`src/rtl/gpio_arb_pkg.sv`:
```
// Shared definitions for the GPIO interrupt arbiter.
// Contents: FSM state type, timeout counter width and a ceil(log2) helper
// that the top level uses to validate ID_WIDTH against PIN_COUNT.
package gpio_arb_pkg;

  typedef enum logic [1:0] {
    StIdle    = 2'd0,
    StPresent = 2'd1,
    StClear   = 2'd2,
    StSettle  = 2'd3
  } arb_state_e;

  localparam int unsigned TimeoutCntWidth = 16;

  function automatic int unsigned clog2(input int unsigned v);
    int unsigned r;
    r = 0;
    for (int i = 0; i < 32; i++) begin
      if ((64'(1) << i) < 64'(v)) r = i + 1;
    end
    return r;
  endfunction

endpackage

```
`src/rtl/gpio_int_arbiter_if.sv`:
```
// Interrupt request handshake between the arbiter and the CPU/interrupt controller.
// Signals: irq_valid (ID presented), irq_id (pin index), irq_ready (consumer accepts),
// irq_timeout (one-cycle pulse when a handshake is abandoned).
// Modports: master = arbiter side, slave = consumer side.
interface gpio_int_arbiter_if #(
  parameter int unsigned ID_WIDTH = 5
) ();

  logic                irq_valid;
  logic [ID_WIDTH-1:0] irq_id;
  logic                irq_ready;
  logic                irq_timeout;

  modport master (
    output irq_valid,
    output irq_id,
    output irq_timeout,
    input  irq_ready
  );

  modport slave (
    input  irq_valid,
    input  irq_id,
    input  irq_timeout,
    output irq_ready
  );

endinterface

```
`src/rtl/gpio_rr_picker.sv`:
```
// Round-robin picker: finds the first set bit of eligible at or above (rr_ptr+1) mod PIN_COUNT,
// wrapping around. Purely combinational.
// Ports: eligible (request vector), rr_ptr (last granted index), found (any request), idx (winner).
module gpio_rr_picker #(
  parameter int unsigned PIN_COUNT = 32,
  parameter int unsigned ID_WIDTH  = 5
) (
  input  logic [PIN_COUNT-1:0] eligible,
  input  logic [ID_WIDTH-1:0]  rr_ptr,
  output logic                 found,
  output logic [ID_WIDTH-1:0]  idx
);

  logic [ID_WIDTH-1:0]  start;
  logic [PIN_COUNT-1:0] rot;
  logic [ID_WIDTH-1:0]  pos;
  logic [ID_WIDTH:0]    sum;

  assign start = (rr_ptr == ID_WIDTH'(PIN_COUNT - 1)) ? '0 : rr_ptr + ID_WIDTH'(1);

  // Rotate so that bit 0 of rot corresponds to pin 'start'.
  assign rot = PIN_COUNT'({eligible, eligible} >> start);

  // Lowest set bit wins; the downward loop leaves the lowest index last.
  always_comb begin
    pos   = '0;
    found = 1'b0;
    for (int i = PIN_COUNT - 1; i >= 0; i--) begin
      if (rot[i]) begin
        pos   = ID_WIDTH'(i);
        found = 1'b1;
      end
    end
  end

  // Un-rotate: idx = (start + pos) mod PIN_COUNT.
  always_comb begin
    sum = {1'b0, start} + {1'b0, pos};
    if (sum >= (ID_WIDTH + 1)'(PIN_COUNT)) sum = sum - (ID_WIDTH + 1)'(PIN_COUNT);
    idx = sum[ID_WIDTH-1:0];
  end

endmodule

```
`src/rtl/gpio_int_arbiter.sv`:
```
// GPIO interrupt arbiter: picks one pending, unmasked pin round-robin, presents its ID
// on a valid/ready handshake, pulses int_clear for that pin once accepted, then waits one
// cycle for the GPIO status to settle before the next grant.
// Ports: clk, rst_n (async, active-low), arb_en (allow new grants), int_status, int_mask,
// int_clear (one-hot clear pulse), pending_cnt (popcount of eligible, combinational),
// irq (gpio_int_arbiter_if.master: irq_valid, irq_id, irq_ready, irq_timeout).
// Optional: define GPIO_INT_ARB_TIMEOUT_EN to abandon a handshake after TIMEOUT_CYCLES
// cycles in PRESENT without irq_ready.
module gpio_int_arbiter
  import gpio_arb_pkg::*;
#(
  parameter int unsigned PIN_COUNT      = 32,
  parameter int unsigned ID_WIDTH       = 5,
  parameter int unsigned TIMEOUT_CYCLES = 255
) (
  input  logic                 clk,
  input  logic                 rst_n,
  input  logic                 arb_en,
  input  logic [PIN_COUNT-1:0] int_status,
  input  logic [PIN_COUNT-1:0] int_mask,
  output logic [PIN_COUNT-1:0] int_clear,
  output logic [ID_WIDTH:0]    pending_cnt,
  gpio_int_arbiter_if.master   irq
);

  if (ID_WIDTH != clog2(PIN_COUNT) || PIN_COUNT < 2 || PIN_COUNT > 64) begin : gen_cfg_chk
    $error("gpio_int_arbiter: illegal PIN_COUNT/ID_WIDTH");
  end
  if (TIMEOUT_CYCLES < 1 || TIMEOUT_CYCLES >= (1 << TimeoutCntWidth)) begin : gen_tmo_chk
    $error("gpio_int_arbiter: illegal TIMEOUT_CYCLES");
  end

  arb_state_e           state_q, state_d;
  logic [ID_WIDTH-1:0]  irq_id_q, irq_id_d;
  logic [ID_WIDTH-1:0]  rr_ptr_q, rr_ptr_d;
  logic                 irq_valid_q, irq_valid_d;
  logic [PIN_COUNT-1:0] int_clear_q, int_clear_d;
  logic [PIN_COUNT-1:0] eligible;
  logic                 pick_found;
  logic [ID_WIDTH-1:0]  pick_idx;

  assign eligible = int_status & ~int_mask;

  always_comb begin
    pending_cnt = '0;
    for (int i = 0; i < PIN_COUNT; i++) begin
      if (eligible[i]) pending_cnt = pending_cnt + (ID_WIDTH + 1)'(1);
    end
  end

  gpio_rr_picker #(
    .PIN_COUNT(PIN_COUNT),
    .ID_WIDTH (ID_WIDTH)
  ) u_picker (
    .eligible(eligible),
    .rr_ptr  (rr_ptr_q),
    .found   (pick_found),
    .idx     (pick_idx)
  );

`ifdef GPIO_INT_ARB_TIMEOUT_EN
  logic [TimeoutCntWidth-1:0] cnt_q, cnt_d;
  logic                       timeout_q, timeout_d;
`endif

  always_comb begin
    state_d     = state_q;
    irq_id_d    = irq_id_q;
    rr_ptr_d    = rr_ptr_q;
    irq_valid_d = 1'b0;
    int_clear_d = '0;
`ifdef GPIO_INT_ARB_TIMEOUT_EN
    cnt_d       = cnt_q;
    timeout_d   = 1'b0;
`endif
    case (state_q)
      StIdle: begin
        if (arb_en && pick_found) begin
          state_d     = StPresent;
          irq_id_d    = pick_idx;
          irq_valid_d = 1'b1;
`ifdef GPIO_INT_ARB_TIMEOUT_EN
          cnt_d       = '0;
`endif
        end
      end
      StPresent: begin
        // Request is held regardless of later mask/status changes or arb_en.
        if (irq.irq_ready) begin
          state_d     = StClear;
          rr_ptr_d    = irq_id_q;
          int_clear_d = PIN_COUNT'(1) << irq_id_q;
`ifdef GPIO_INT_ARB_TIMEOUT_EN
        end else if (cnt_q == TimeoutCntWidth'(TIMEOUT_CYCLES - 1)) begin
          state_d   = StIdle;
          rr_ptr_d  = irq_id_q;
          timeout_d = 1'b1;
        end else begin
          irq_valid_d = 1'b1;
          cnt_d       = cnt_q + TimeoutCntWidth'(1);
`else
        end else begin
          irq_valid_d = 1'b1;
`endif
        end
      end
      StClear:  state_d = StSettle;
      // GPIO status drops one edge after the clear; skip a cycle so it is not re-granted.
      StSettle: state_d = StIdle;
      default:  state_d = StIdle;
    endcase
  end

  always_ff @(posedge clk or negedge rst_n) begin
    if (!rst_n) begin
      state_q     <= StIdle;
      irq_id_q    <= '0;
      rr_ptr_q    <= ID_WIDTH'(PIN_COUNT - 1);
      irq_valid_q <= 1'b0;
      int_clear_q <= '0;
    end else begin
      state_q     <= state_d;
      irq_id_q    <= irq_id_d;
      rr_ptr_q    <= rr_ptr_d;
      irq_valid_q <= irq_valid_d;
      int_clear_q <= int_clear_d;
    end
  end

`ifdef GPIO_INT_ARB_TIMEOUT_EN
  always_ff @(posedge clk or negedge rst_n) begin
    if (!rst_n) begin
      cnt_q     <= '0;
      timeout_q <= 1'b0;
    end else begin
      cnt_q     <= cnt_d;
      timeout_q <= timeout_d;
    end
  end
  assign irq.irq_timeout = timeout_q;
`else
  assign irq.irq_timeout = 1'b0;
`endif

  assign irq.irq_valid = irq_valid_q;
  assign irq.irq_id    = irq_id_q;
  assign int_clear     = int_clear_q;

endmodule
```
`src/flat_wrapper.sv`:
```
// flat-port wrapper written by rule: the top's interface ports become plain ports
module gpio_int_arbiter_flat import gpio_arb_pkg::*;
#(
  parameter int unsigned PIN_COUNT      = 32,
  parameter int unsigned ID_WIDTH       = 5,
  parameter int unsigned TIMEOUT_CYCLES = 255
)
  (clk, rst_n, arb_en, int_status, int_mask, int_clear, pending_cnt, irq_irq_valid, irq_irq_id, irq_irq_timeout, irq_irq_ready);
  gpio_int_arbiter_if #(.ID_WIDTH(ID_WIDTH)) irq_i ();
  input  logic clk;
  input  logic rst_n;
  input  logic arb_en;
  input  logic [PIN_COUNT-1:0] int_status;
  input  logic [PIN_COUNT-1:0] int_mask;
  output logic [PIN_COUNT-1:0] int_clear;
  output logic [ID_WIDTH:0] pending_cnt;
  output wire logic [$bits(irq_i.irq_valid)-1:0] irq_irq_valid;
  output wire logic [$bits(irq_i.irq_id)-1:0] irq_irq_id;
  output wire logic [$bits(irq_i.irq_timeout)-1:0] irq_irq_timeout;
  input wire logic [$bits(irq_i.irq_ready)-1:0] irq_irq_ready;
  assign irq_irq_valid = irq_i.irq_valid;
  assign irq_irq_id = irq_i.irq_id;
  assign irq_irq_timeout = irq_i.irq_timeout;
  assign irq_i.irq_ready = irq_irq_ready;
  gpio_int_arbiter #(.PIN_COUNT(PIN_COUNT), .ID_WIDTH(ID_WIDTH), .TIMEOUT_CYCLES(TIMEOUT_CYCLES)) u_core (.clk(clk), .rst_n(rst_n), .arb_en(arb_en), .int_status(int_status), .int_mask(int_mask), .int_clear(int_clear), .pending_cnt(pending_cnt), .irq(irq_i));
endmodule
```
`config.mk`:
```
export PLATFORM = ihp-sg13g2
export DESIGN_NAME = gpio_int_arbiter_flat
export DESIGN_NICKNAME = d
export VERILOG_FILES = /design/src/rtl/gpio_arb_pkg.sv /design/src/rtl/gpio_int_arbiter_if.sv /design/src/rtl/gpio_rr_picker.sv /design/src/rtl/gpio_int_arbiter.sv /design/src/flat_wrapper.sv
export SDC_FILE = /design/constraint.sdc
export NUM_CORES = 1
export LEC_CHECK = 0
export ABC_AREA = 1
export BUFFER_PORTS_ARGS = -buffer_cell sg13g2_buf_2
export CAP_MARGIN = 5
export CORE_MARGIN = 22
export CORE_UTILIZATION = 60
export DETAILED_ROUTE_END_ITERATION = 12
export PLACE_DENSITY = 0.83
export SKIP_CTS_REPAIR_TIMING = 1
export SLEW_MARGIN = 20
export SYNTH_ARGS = -nofsm -noshare
export SYNTH_HDL_FRONTEND = slang
export SYNTH_SLANG_ARGS = --single-unit
```
`constraint.sdc`:
```
create_clock -name clk -period 8.75 [get_ports clk]
set_clock_uncertainty 0.1 [all_clocks]
set_input_delay 1.3125 -clock clk [delete_from_list [all_inputs] [get_ports clk]]
set_output_delay 1.3125 -clock clk [all_outputs]
set_load 0.01 [all_outputs]
```
==> impl_metrics.csv, run 1 <==
group,metric,value,unit
detailed_routing,first_pass_iters,5,
global_routing,grt_use_total,9.188,%
critical_path,cp_slowest_stage_delay,220,ps
clock_tree,max-clock-path-buffers,2,
yosys,synth-seq-cells,45,
critical_path,cp_common_cell,"nand3_1",
sta,finalCriticalPeriod,7110,ps
sta,finalCritPeriodShare,81.26,%
yosys,synthFlopType,"dfrbpq_1",
yosys,synth_mux_area_share,6.327,%
sta,rsz0062_at_grt,"no",
worst_hold_path,min-delay-path-class,"flip-flop to flip-flop",
finish,fin_nets,1284,
floorplanning,die_area,32590,um^2
detailed_routing,dr_total_vias,6808,
placed_design,place.gp.congestion,0.5693,
yosys,yosys.area.top_type,"dfrbpq_1",
critical_path,end_kind,"output pin",
yosys,syn_area,11180,um^2
placed_design,dpl.cell_count,1205,
sta,final_max_slew_viol_count,0,
sta,max_slew_margin,86.00,%
clock_tree,tritoncts,"done",
finish,final_cell_mix,"273 x nand2_1, 119 x nand3_1, 111 x buf_2",
yosys,yosys.cell_types.count,27,
global_routing,overflow,0,
clock_tree,htree_levels,3,
placed_design,io_buffers,111,
detailed_routing,drc,0,
placed_design,dp_hpwl,19440,um
sta,drv_fanout,0,
yosys,netlist_instances,1076,
floorplanning,n_tap_cell,0,
detailed_routing,routedWlPerCell,18.69,um
global_routing,grt_pass1_vias,6543,
critical_path,cp-start-kind,"primary input",
global_routing,grt_pass1_wl,37030,um
critical_path,critPathKind,"primary input to output pin",
sta,finalHoldViolCount,0,
sta,worst_pin_slew,351.0,ps
floorplanning,chipWidth,180.5,um
yosys,yosysSeqAreaShare,19.71,%
detailed_routing,wl,22750,um
yosys,syn_area_per_cell,10.39,um^2
clock_tree,clkSinkCount,45,
finish,fillCellCount,1031,
yosys,synth_warnings,1,
finish,final_cells,1217,
yosys,synth_top_area_share,19.71,%
global_routing,antenna_found_initial,0,
critical_path,cp_data_arrival_time,5700,ps
placed_design,post-place-ws,1618,ps
yosys,ys_top_cells_by_area,"dfrbpq_1 20%, nand2_1 18%, nand3_1 9.7%, nor2_1 7.0%, mux2_1 6.3%",
detailed_routing,ant_nets,0,
detailed_routing,via_per_inst,5.594,
finish,drive_gt1_share,15.04,%
clock_tree,clk_latency,230,ps
critical_path,path_max_fanout,5,
global_routing,grt_max_degree,9,
yosys,synth_xor_area_share,5.062,%
floorplanning,core,18040,um^2
finish,final_common_cell,"nand2_1",
floorplanning,num_io_pins,113,
sta,tns,0,ps
detailed_routing,first_iter_violations,293,
yosys,synth_comb_area_leader,"simple AND/OR/NAND/NOR gates",
run,drv_cap,0,
clock_tree,cts_root_buffer,"buf_4",
finish,postLayoutCoreUtil,69.13,%
yosys,syn_nets,1144,
yosys,synth_simple_gate_area_share,48.28,%
outcome,status,"finished, final reports clean",
sta,setup_violations,0,
critical_path,crit_slowest_cell,"xnor2_1",
yosys,synth_compound_area_share,12.54,%
critical_path,crit_required,7340,ps
sta,worst_slack,1640,ps
floorplanning,initial_core_util,62.01,%
sta,fmax,140.6,MHz
clock_tree,numCtsBuffers,9,
floorplanning,die_h,180.5,um
clock_tree,clk_pin_slew,40,ps
finish,diodes,0,
floorplanning,rows,35,
finish,syn2layout_area_growth,11.49,%
[Yosys cell counts (18+ instances only)]
| cell | count |
|---|---|
| nand2b_1 | 20 |
| inv_1 | 102 |
| buf_1 | 40 |
| a21oi_1 | 75 |
| dfrbpq_1 | 45 |
| mux2_1 | 39 |
| nor2_1 | 108 |
| nand2_2 | 37 |
| nand3_1 | 119 |
| xnor2_1 | 32 |
| o21ai_1 | 62 |
| and2_1 | 27 |
| nand4_1 | 18 |
| nor2b_1 | 32 |
| nand2_1 | 273 |
[worst paths after layout]
| check | start | endpoint | slack (ps) | cells past startpoint |
|---|---|---|---|---|
| min in group asynchronous | rst_n | u_core.int_clear[29]$_DFF_PN0_ | 1200 | 1 |
| worst max register to register | u_core.rr_ptr_q[0]$_DFFE_PN1P_ | u_core.irq.irq_id[4]$_DFFE_PN0P_ | 4690 | 50 |
| worst max-delay path | int_mask[0] | pending_cnt[4] | 1640 | 45 |
| worst min register to register | u_core.rr_ptr_q[4]$_DFFE_PN1P_ | u_core.rr_ptr_q[4]$_DFFE_PN1P_ | 220 | 2 |
| max in group asynchronous | rst_n | u_core.int_clear[18]$_DFF_PN0_ | 6810 | 3 |
| worst min-delay path | u_core.rr_ptr_q[4]$_DFFE_PN1P_ | u_core.rr_ptr_q[4]$_DFFE_PN1P_ | 220 | 2 |
[kinds of logic after synthesis]
logic type	after synthesis
AO/OA/AOI/OAI	149
XOR/XNOR	39
buffers and inverters	149
flip-flops	45
multiplexers	39
other	1
AND/OR/NAND/NOR	654
[worst max-delay path, delay by kind of cell]
family / cells / cell delay, ps
compound gates: 2 / 210
xor+xnor: 5 / 770
buf+inv: 4 / 230
simple gates: 34 / 3190
[state kept, by name, indices dropped and copies added, names as in the netlist]
| register | flops |
|---|---|
| u_core.int_clear | 32 |
| u_core.irq.irq_id | 5 |
| u_core.irq.irq_valid | 1 |
| u_core.rr_ptr_q | 5 |
| u_core.state_q | 2 |
[area by class of cell]
type / instances / area, um^2 / area share (%)
Timing Repair Buffer: 169 / 1428 / 11.45
Tie cell: 1 / 7.258 / 0.05821
Sequential cell: 45 / 2205 / 17.68
Clock inverter: 3 / 16.33 / 0.1310
Clock buffer: 9 / 130.6 / 1.048
Inverter: 109 / 606.0 / 4.860
Multi-Input combinational cell: 881 / 8076 / 64.77
[stage by stage]
stage | hold WS (ps) | instance area (um^2)
2_1_floorplan | 192.3 | 11180
3_3_place_gp | 193.8 | 12320
3_5_place_dp | 204.7 | 12320
4_1_cts | 222.2 | 12470
5_1_grt | 249.7 | 12470
6_report | 221.6 | 12470
[metal layers]
layer   wire [um]  track usage (%)  part of all wire, %
Metal5         26                0                 0.11
Metal4        601                0                  2.6
Metal3       9728            14.47                   43
Metal2      12390            23.29                   54
Power of run 1 is not shown: default switching activity piles up to over one toggle a cycle in this logic, so the estimate is an artifact.
==> run 2: changes to the inputs <==
- CORE_UTILIZATION: 60 -> 54
- PLACE_DENSITY: 0.83 -> 0.79
- clock period: 8.75 -> 5.85 ns (I/O delays scaled with it)
==> run 2 against run 1 <==
Against the previous run:
- the run now ends with negative setup slack unresolved
- utilization grew 0.67 points
- final cell count grew 13%
- wire length grew 8.4%
- register-to-register slack lost 3000 ps
- count of clock-buffer cells in the layout is the same
- critical path depth grew 5
- final area grew 12%
- global-route usage shrank 0.75 points
- critical path type unchanged
- worst setup slack lost 2000 ps
- via count grew 7.6%
- first-iteration DRC count grew 5.8%
==> impl_metrics.csv, run 2 (synthesis gave the netlist of run 1 again) <==
group,metric,value,unit
outcome,status,"complete, but fails checks",
outcome,violations,"negative setup slack",
critical_path,endpoint,"pending_cnt[4]",
sta,finalCritPeriodShare,106.6,%
floorplanning,die_area,35310,um^2
critical_path,end_kind,"output pin",
sta,setup_violations,7,
detailed_routing,wl,24660,um
sta,finalHoldViolCount,0,
sta,fmax,160.4,MHz
critical_path,crit_family,"simple AND/OR/NAND/NOR gates",
floorplanning,rows,37,
finish,multi_input_area,8299,um^2
global_routing,antenna_found_initial,0,
critical_path,worstSetupStartpoint,"int_mask[1]",
sta,drv_fanout,0,
floorplanning,chipWidth,187.9,um
global_routing,overflow,0,
placed_design,placed_area,13050,um^2
global_routing,grt_pass1_wl,37320,um
clock_tree,cts_root_buffer,"buf_8",
critical_path,cp_slowest_stage_delay,160,ps
critical_path,critPathKind,"primary input to output pin",
sta,worst_pin_slew,339.6,ps
critical_path,r2r_cells,49,
critical_path,r2r_start,"u_core.rr_ptr_q[0]$_DFFE_PN1P_",
detailed_routing,routedWlPerCell,17.99,um
critical_path,cp_common_cell,"nand3_1",
floorplanning,num_io_pins,113,
finish,drive_gt1_share,18.02,%
detailed_routing,via_per_inst,5.341,
detailed_routing,wl_metal2,14030,um
sta,finalCriticalPeriod,6233,ps
sta,max_slew_margin,86.45,%
finish,final_cell_mix,"235 x nand2_1, 207 x buf_1, 119 x nand3_1",
critical_path,r2r-end,"u_core.irq.irq_id[4]$_DFFE_PN0P_",
placed_design,place.gp.congestion,0.5836,
finish,final_common_cell,"nand2_1",
critical_path,cp.buffers_inverters,5,
detailed_routing,wl_metal4,766,um
placed_design,dp_hpwl,20160,um
worst_hold_path,min-delay-path-class,"flip-flop to flip-flop",
global_routing,grt_max_degree,9,
worst_hold_path,hold_path.startpoint,"u_core.rr_ptr_q[4]$_DFFE_PN1P_",
critical_path,crit_slowest_cell,"nand3_1",
floorplanning,die_h,187.9,um
critical_path,cp_data_arrival_time,5260,ps
finish,fin_nets,1438,
detailed_routing,drc,0,
placed_design,io_buffers,111,
sta,rsz0062_at_grt,"yes",
clock_tree,clk_pin_slew,30,ps
clock_tree,clkSinkCount,45,
finish,ff_latch_area,2205,um^2
detailed_routing,dr_total_vias,7323,
detailed_routing,first_pass_iters,4,
critical_path,path_max_fanout,4,
detailed_routing,wl_metal3,9867,um
floorplanning,n_tap_cell,0,
critical_path,cp-start-kind,"primary input",
detailed_routing,first_iter_violations,310,
clock_tree,tritoncts,"done",
sta,worst_slack,-383.4,ps
clock_tree,numCtsBuffers,9,
clock_tree,htree_levels,3,
finish,syn2layout_area_growth,25.28,%
sta,hold_slack,216.8,ps
clock_tree,max-clock-path-buffers,2,
floorplanning,core,20070,um^2
run,drv_cap,0,
detailed_routing,ant_nets,0,
finish,fillCellCount,1111,
critical_path,crit_required,4870,ps
clock_tree,clk_latency,170,ps
sta,final_max_slew_viol_count,0,
floorplanning,initial_core_util,55.72,%
global_routing,grt_pass1_vias,6623,
finish,diodes,0,
finish,final_area,14010,um^2
global_routing,grt_use_total,8.437,%
finish,largest_reg_flops,32,
critical_path,cp_num_cells,50,
critical_path,r2r_setup_slack,1700,ps
-- run 2: cell types whose count changed in the layout (fill, tap and decap cells not counted), moves of 2 or more --
cell / delta
a21oi_2: +6
a21oi_1: -6
nor2_2: +11
nor2b_2: +2
nand2_2: +38
nor2_1: -11
nor2b_1: -2
nand2_1: -38
buf_16: +2
inv_4: +2
buf_1: +149
buf_4: -9
buf_8: +11
-- run 2: routing by layer --
layer   up-vias  part of all wire [%]  track usage [%]
Metal1     4082                     -                -
Metal2     3097                    57            21.79
Metal3      144                    40            12.87
Metal4        0                   3.1           0.1381
Metal5        -                     0                0
-- run 2: final cells by class --
cell class | count | share of cell area, %
clock inverter | 3 | 0.1166
sequential | 45 | 15.73
multi-input combinational | 881 | 59.23
inverter | 109 | 4.390
tie | 1 | 0.05180
timing repair buffer | 323 | 18.96
clock buffer | 9 | 1.515
-- run 2: worst min-delay path: stages (launching register included) --
cell	delay, ps
dfrbpq_1	170
inv_1	50
o21ai_1	60
-- run 2: worst min-delay path by stage --
stage / slack (ps) / cells after the start / to
global placement: 210 / 2 / u_core.rr_ptr_q[3]$_DFFE_PN1P_
CTS: 220 / 2 / u_core.rr_ptr_q[4]$_DFFE_PN1P_
finish: 220 / 2 / u_core.rr_ptr_q[4]$_DFFE_PN1P_
floorplan: 190 / 2 / u_core.rr_ptr_q[3]$_DFFE_PN1P_
detailed placement: 210 / 2 / u_core.rr_ptr_q[4]$_DFFE_PN1P_
global route: 240 / 2 / u_core.rr_ptr_q[4]$_DFFE_PN1P_
-- run 2: per-stage QoR --
stage	TNS (ps)	cells	utilization (%)	worst slack, ps
2_1_floorplan	0	1076	-	250.4
3_5_place_dp	-1386	1305	65.01	-308.0
4_1_cts	-1460	1317	66.15	-317.6
3_3_place_gp	-177.5	1305	65.01	-65.65
6_report	-1899	1371	69.80	-383.4
5_1_grt	-6707	1371	69.80	-879.6
Power of run 2 is left out for the same reason.
==> run 3: changes to the inputs <==
- CORE_ASPECT_RATIO: unset -> 2
- CTS_CLUSTER_SIZE: unset -> 8
==> run 3 against run 2 <==
Against the previous run:
- wire length increased by 2.6%
- critical path type unchanged
- register-to-register slack improved by 60 ps
- critical path depth decreased by 1
- worst setup slack got worse by 110 ps
- the flow still finishes with violations (negative setup slack)
==> impl_metrics.csv, run 3 (synthesis gave the netlist of run 1 again) <==
group,metric,value,unit
critical_path,end_kind,"output pin",
clock_tree,clkSinkCount,45,
critical_path,path_max_fanout,3,
global_routing,overflow,0,
outcome,status,"complete, but fails checks",
critical_path,r2r-end,"u_core.irq.irq_id[4]$_DFFE_PN0P_",
clock_tree,clk_latency,170,ps
critical_path,cp_common_cell,"buf_1",
sta,finalCritPeriodShare,108.5,%
clock_tree,htree_levels,3,
sta,drv_fanout,0,
critical_path,critPathKind,"primary input to output pin",
critical_path,r2r_setup_slack,1760,ps
global_routing,grt_pass1_vias,6502,
worst_hold_path,min-delay-path-class,"flip-flop to flip-flop",
clock_tree,cts_root_buffer,"buf_8",
run,drv_cap,0,
outcome,violations,"negative setup slack",
finish,fin_nets,1423,
finish,final_cells,1356,
critical_path,cp-start-kind,"primary input",
clock_tree,tritoncts,"done",
critical_path,cp_data_arrival_time,5370,ps
finish,drive_gt1_share,16.30,%
sta,finalCriticalPeriod,6346,ps
detailed_routing,first_pass_iters,4,
detailed_routing,via_per_inst,5.520,
finish,syn2layout_area_growth,23.02,%
clock_tree,clk_pin_slew,30,ps
floorplanning,initial_core_util,55.12,%
finish,final_cell_mix,"253 x nand2_1, 189 x buf_1, 119 x nand3_1",
placed_design,dp_hpwl,21670,um
detailed_routing,wl,25310,um
worst_hold_path,min_to,"u_core.rr_ptr_q[4]$_DFFE_PN1P_",
sta,max_slew_margin,84.89,%
detailed_routing,ant_nets,0,
global_routing,grt_use_total,9.123,%
sta,worst_slack,-495.9,ps
detailed_routing,routedWlPerCell,18.67,um
worst_hold_path,worst_hold_path.num_cells,2,
floorplanning,rows,53,
detailed_routing,drc,0,
floorplanning,die_area,36080,um^2
detailed_routing,dr_total_vias,7485,
clock_tree,max-clock-path-buffers,2,
global_routing,grt_pass1_wl,39130,um
detailed_routing,first_iter_violations,420,
critical_path,r2r_cells,46,
sta,finalHoldViolCount,0,
critical_path,r2r_start,"u_core.rr_ptr_q[0]$_DFFE_PN1P_",
global_routing,antenna_found_initial,0,
finish,fillCellCount,1236,
floorplanning,n_tap_cell,0,
critical_path,cp_slowest_stage_delay,180,ps
finish,diodes,0,
global_routing,grt_max_degree,9,
sta,rsz0062_at_grt,"yes",
sta,setup_violations,6,
critical_path,crit_required,4870,ps
floorplanning,die_h,247.5,um
worst_hold_path,hold_path.startpoint,"u_core.rr_ptr_q[4]$_DFFE_PN1P_",
placed_design,place.gp.congestion,0.5572,
finish,final_common_cell,"nand2_1",
floorplanning,chipWidth,145.8,um
placed_design,dpl.cell_count,1312,
clock_tree,numCtsBuffers,9,
floorplanning,core,20290,um^2
finish,largest_reg_flops,32,
sta,final_max_slew_viol_count,0,
placed_design,io_buffers,111,
sta,worst_pin_slew,379.0,ps
sta,fmax,157.6,MHz
floorplanning,num_io_pins,113,
critical_path,crit_slowest_cell,"nand4_1",
-- run 3: changes by cell type in the layout (fill, tap and decap cells not counted), sizes merged --
cell,before,now
buf,332,317
-- run 3: critical path, delay by kind of cell --
family	cells	cell delay, ps
and+or+nand+nor	14	1490
xor gates and xnor gates	8	1090
AOI/OAI and AO/OA	3	260
buffers and inverters	24	1650
-- run 3: per-stage QoR --
step | setup TNS (ps) | worst slack, ps | hold slack (ps) | instance area [um^2] | utilization (%)
after floorplan | 0 | 250.4 | 192.3 | 11180 | -
after global placement | -523.2 | -147.8 | 208.6 | 13110 | 64.62
after detailed placement | -1477 | -330.0 | 215.2 | 13110 | 64.62
after CTS | -1512 | -336.2 | 225.3 | 13340 | 65.75
after global routing | -4674 | -931.6 | 250.0 | 13760 | 67.81
final | -2013 | -495.9 | 221.7 | 13760 | 67.81
-- run 3: worst max path at each step --
stage,startpoint,end,slack [ps],cells past startpoint
3_3_place_gp,int_mask[0],pending_cnt[4],-150,44
3_5_place_dp,int_mask[0],pending_cnt[4],-330,47
6_report,int_mask[0],pending_cnt[4],-500,49
4_1_cts,int_mask[0],pending_cnt[4],-340,47
2_1_floorplan,int_mask[0],pending_cnt[4],250,41
5_1_grt,int_mask[1],pending_cnt[4],-930,49
-- run 3: area by class of cell --
type                       count  area, um^2  area share (%)
clock buffer                   9       212.3           1.543
clock inverter                 3       16.33          0.1187
inverter                     109       620.5           4.510
multi-input combinational    881        8190           59.53
sequential                    45        2205           16.02
tie                            1       7.258         0.05275
timing repair buffer         308        2508           18.22
-- run 3: metal layers --
| metal | up-vias | track usage (%) | routed length [um] |
|---|---|---|---|
| Metal5 | - | 0 | 0 |
| Metal1 | 4054 | - | - |
| Metal3 | 316 | 10.33 | 8207 |
| Metal2 | 3113 | 27.67 | 14840 |
| Metal4 | 2 | 0.8462 | 2267 |
Power of run 3 is left out for the same reason.
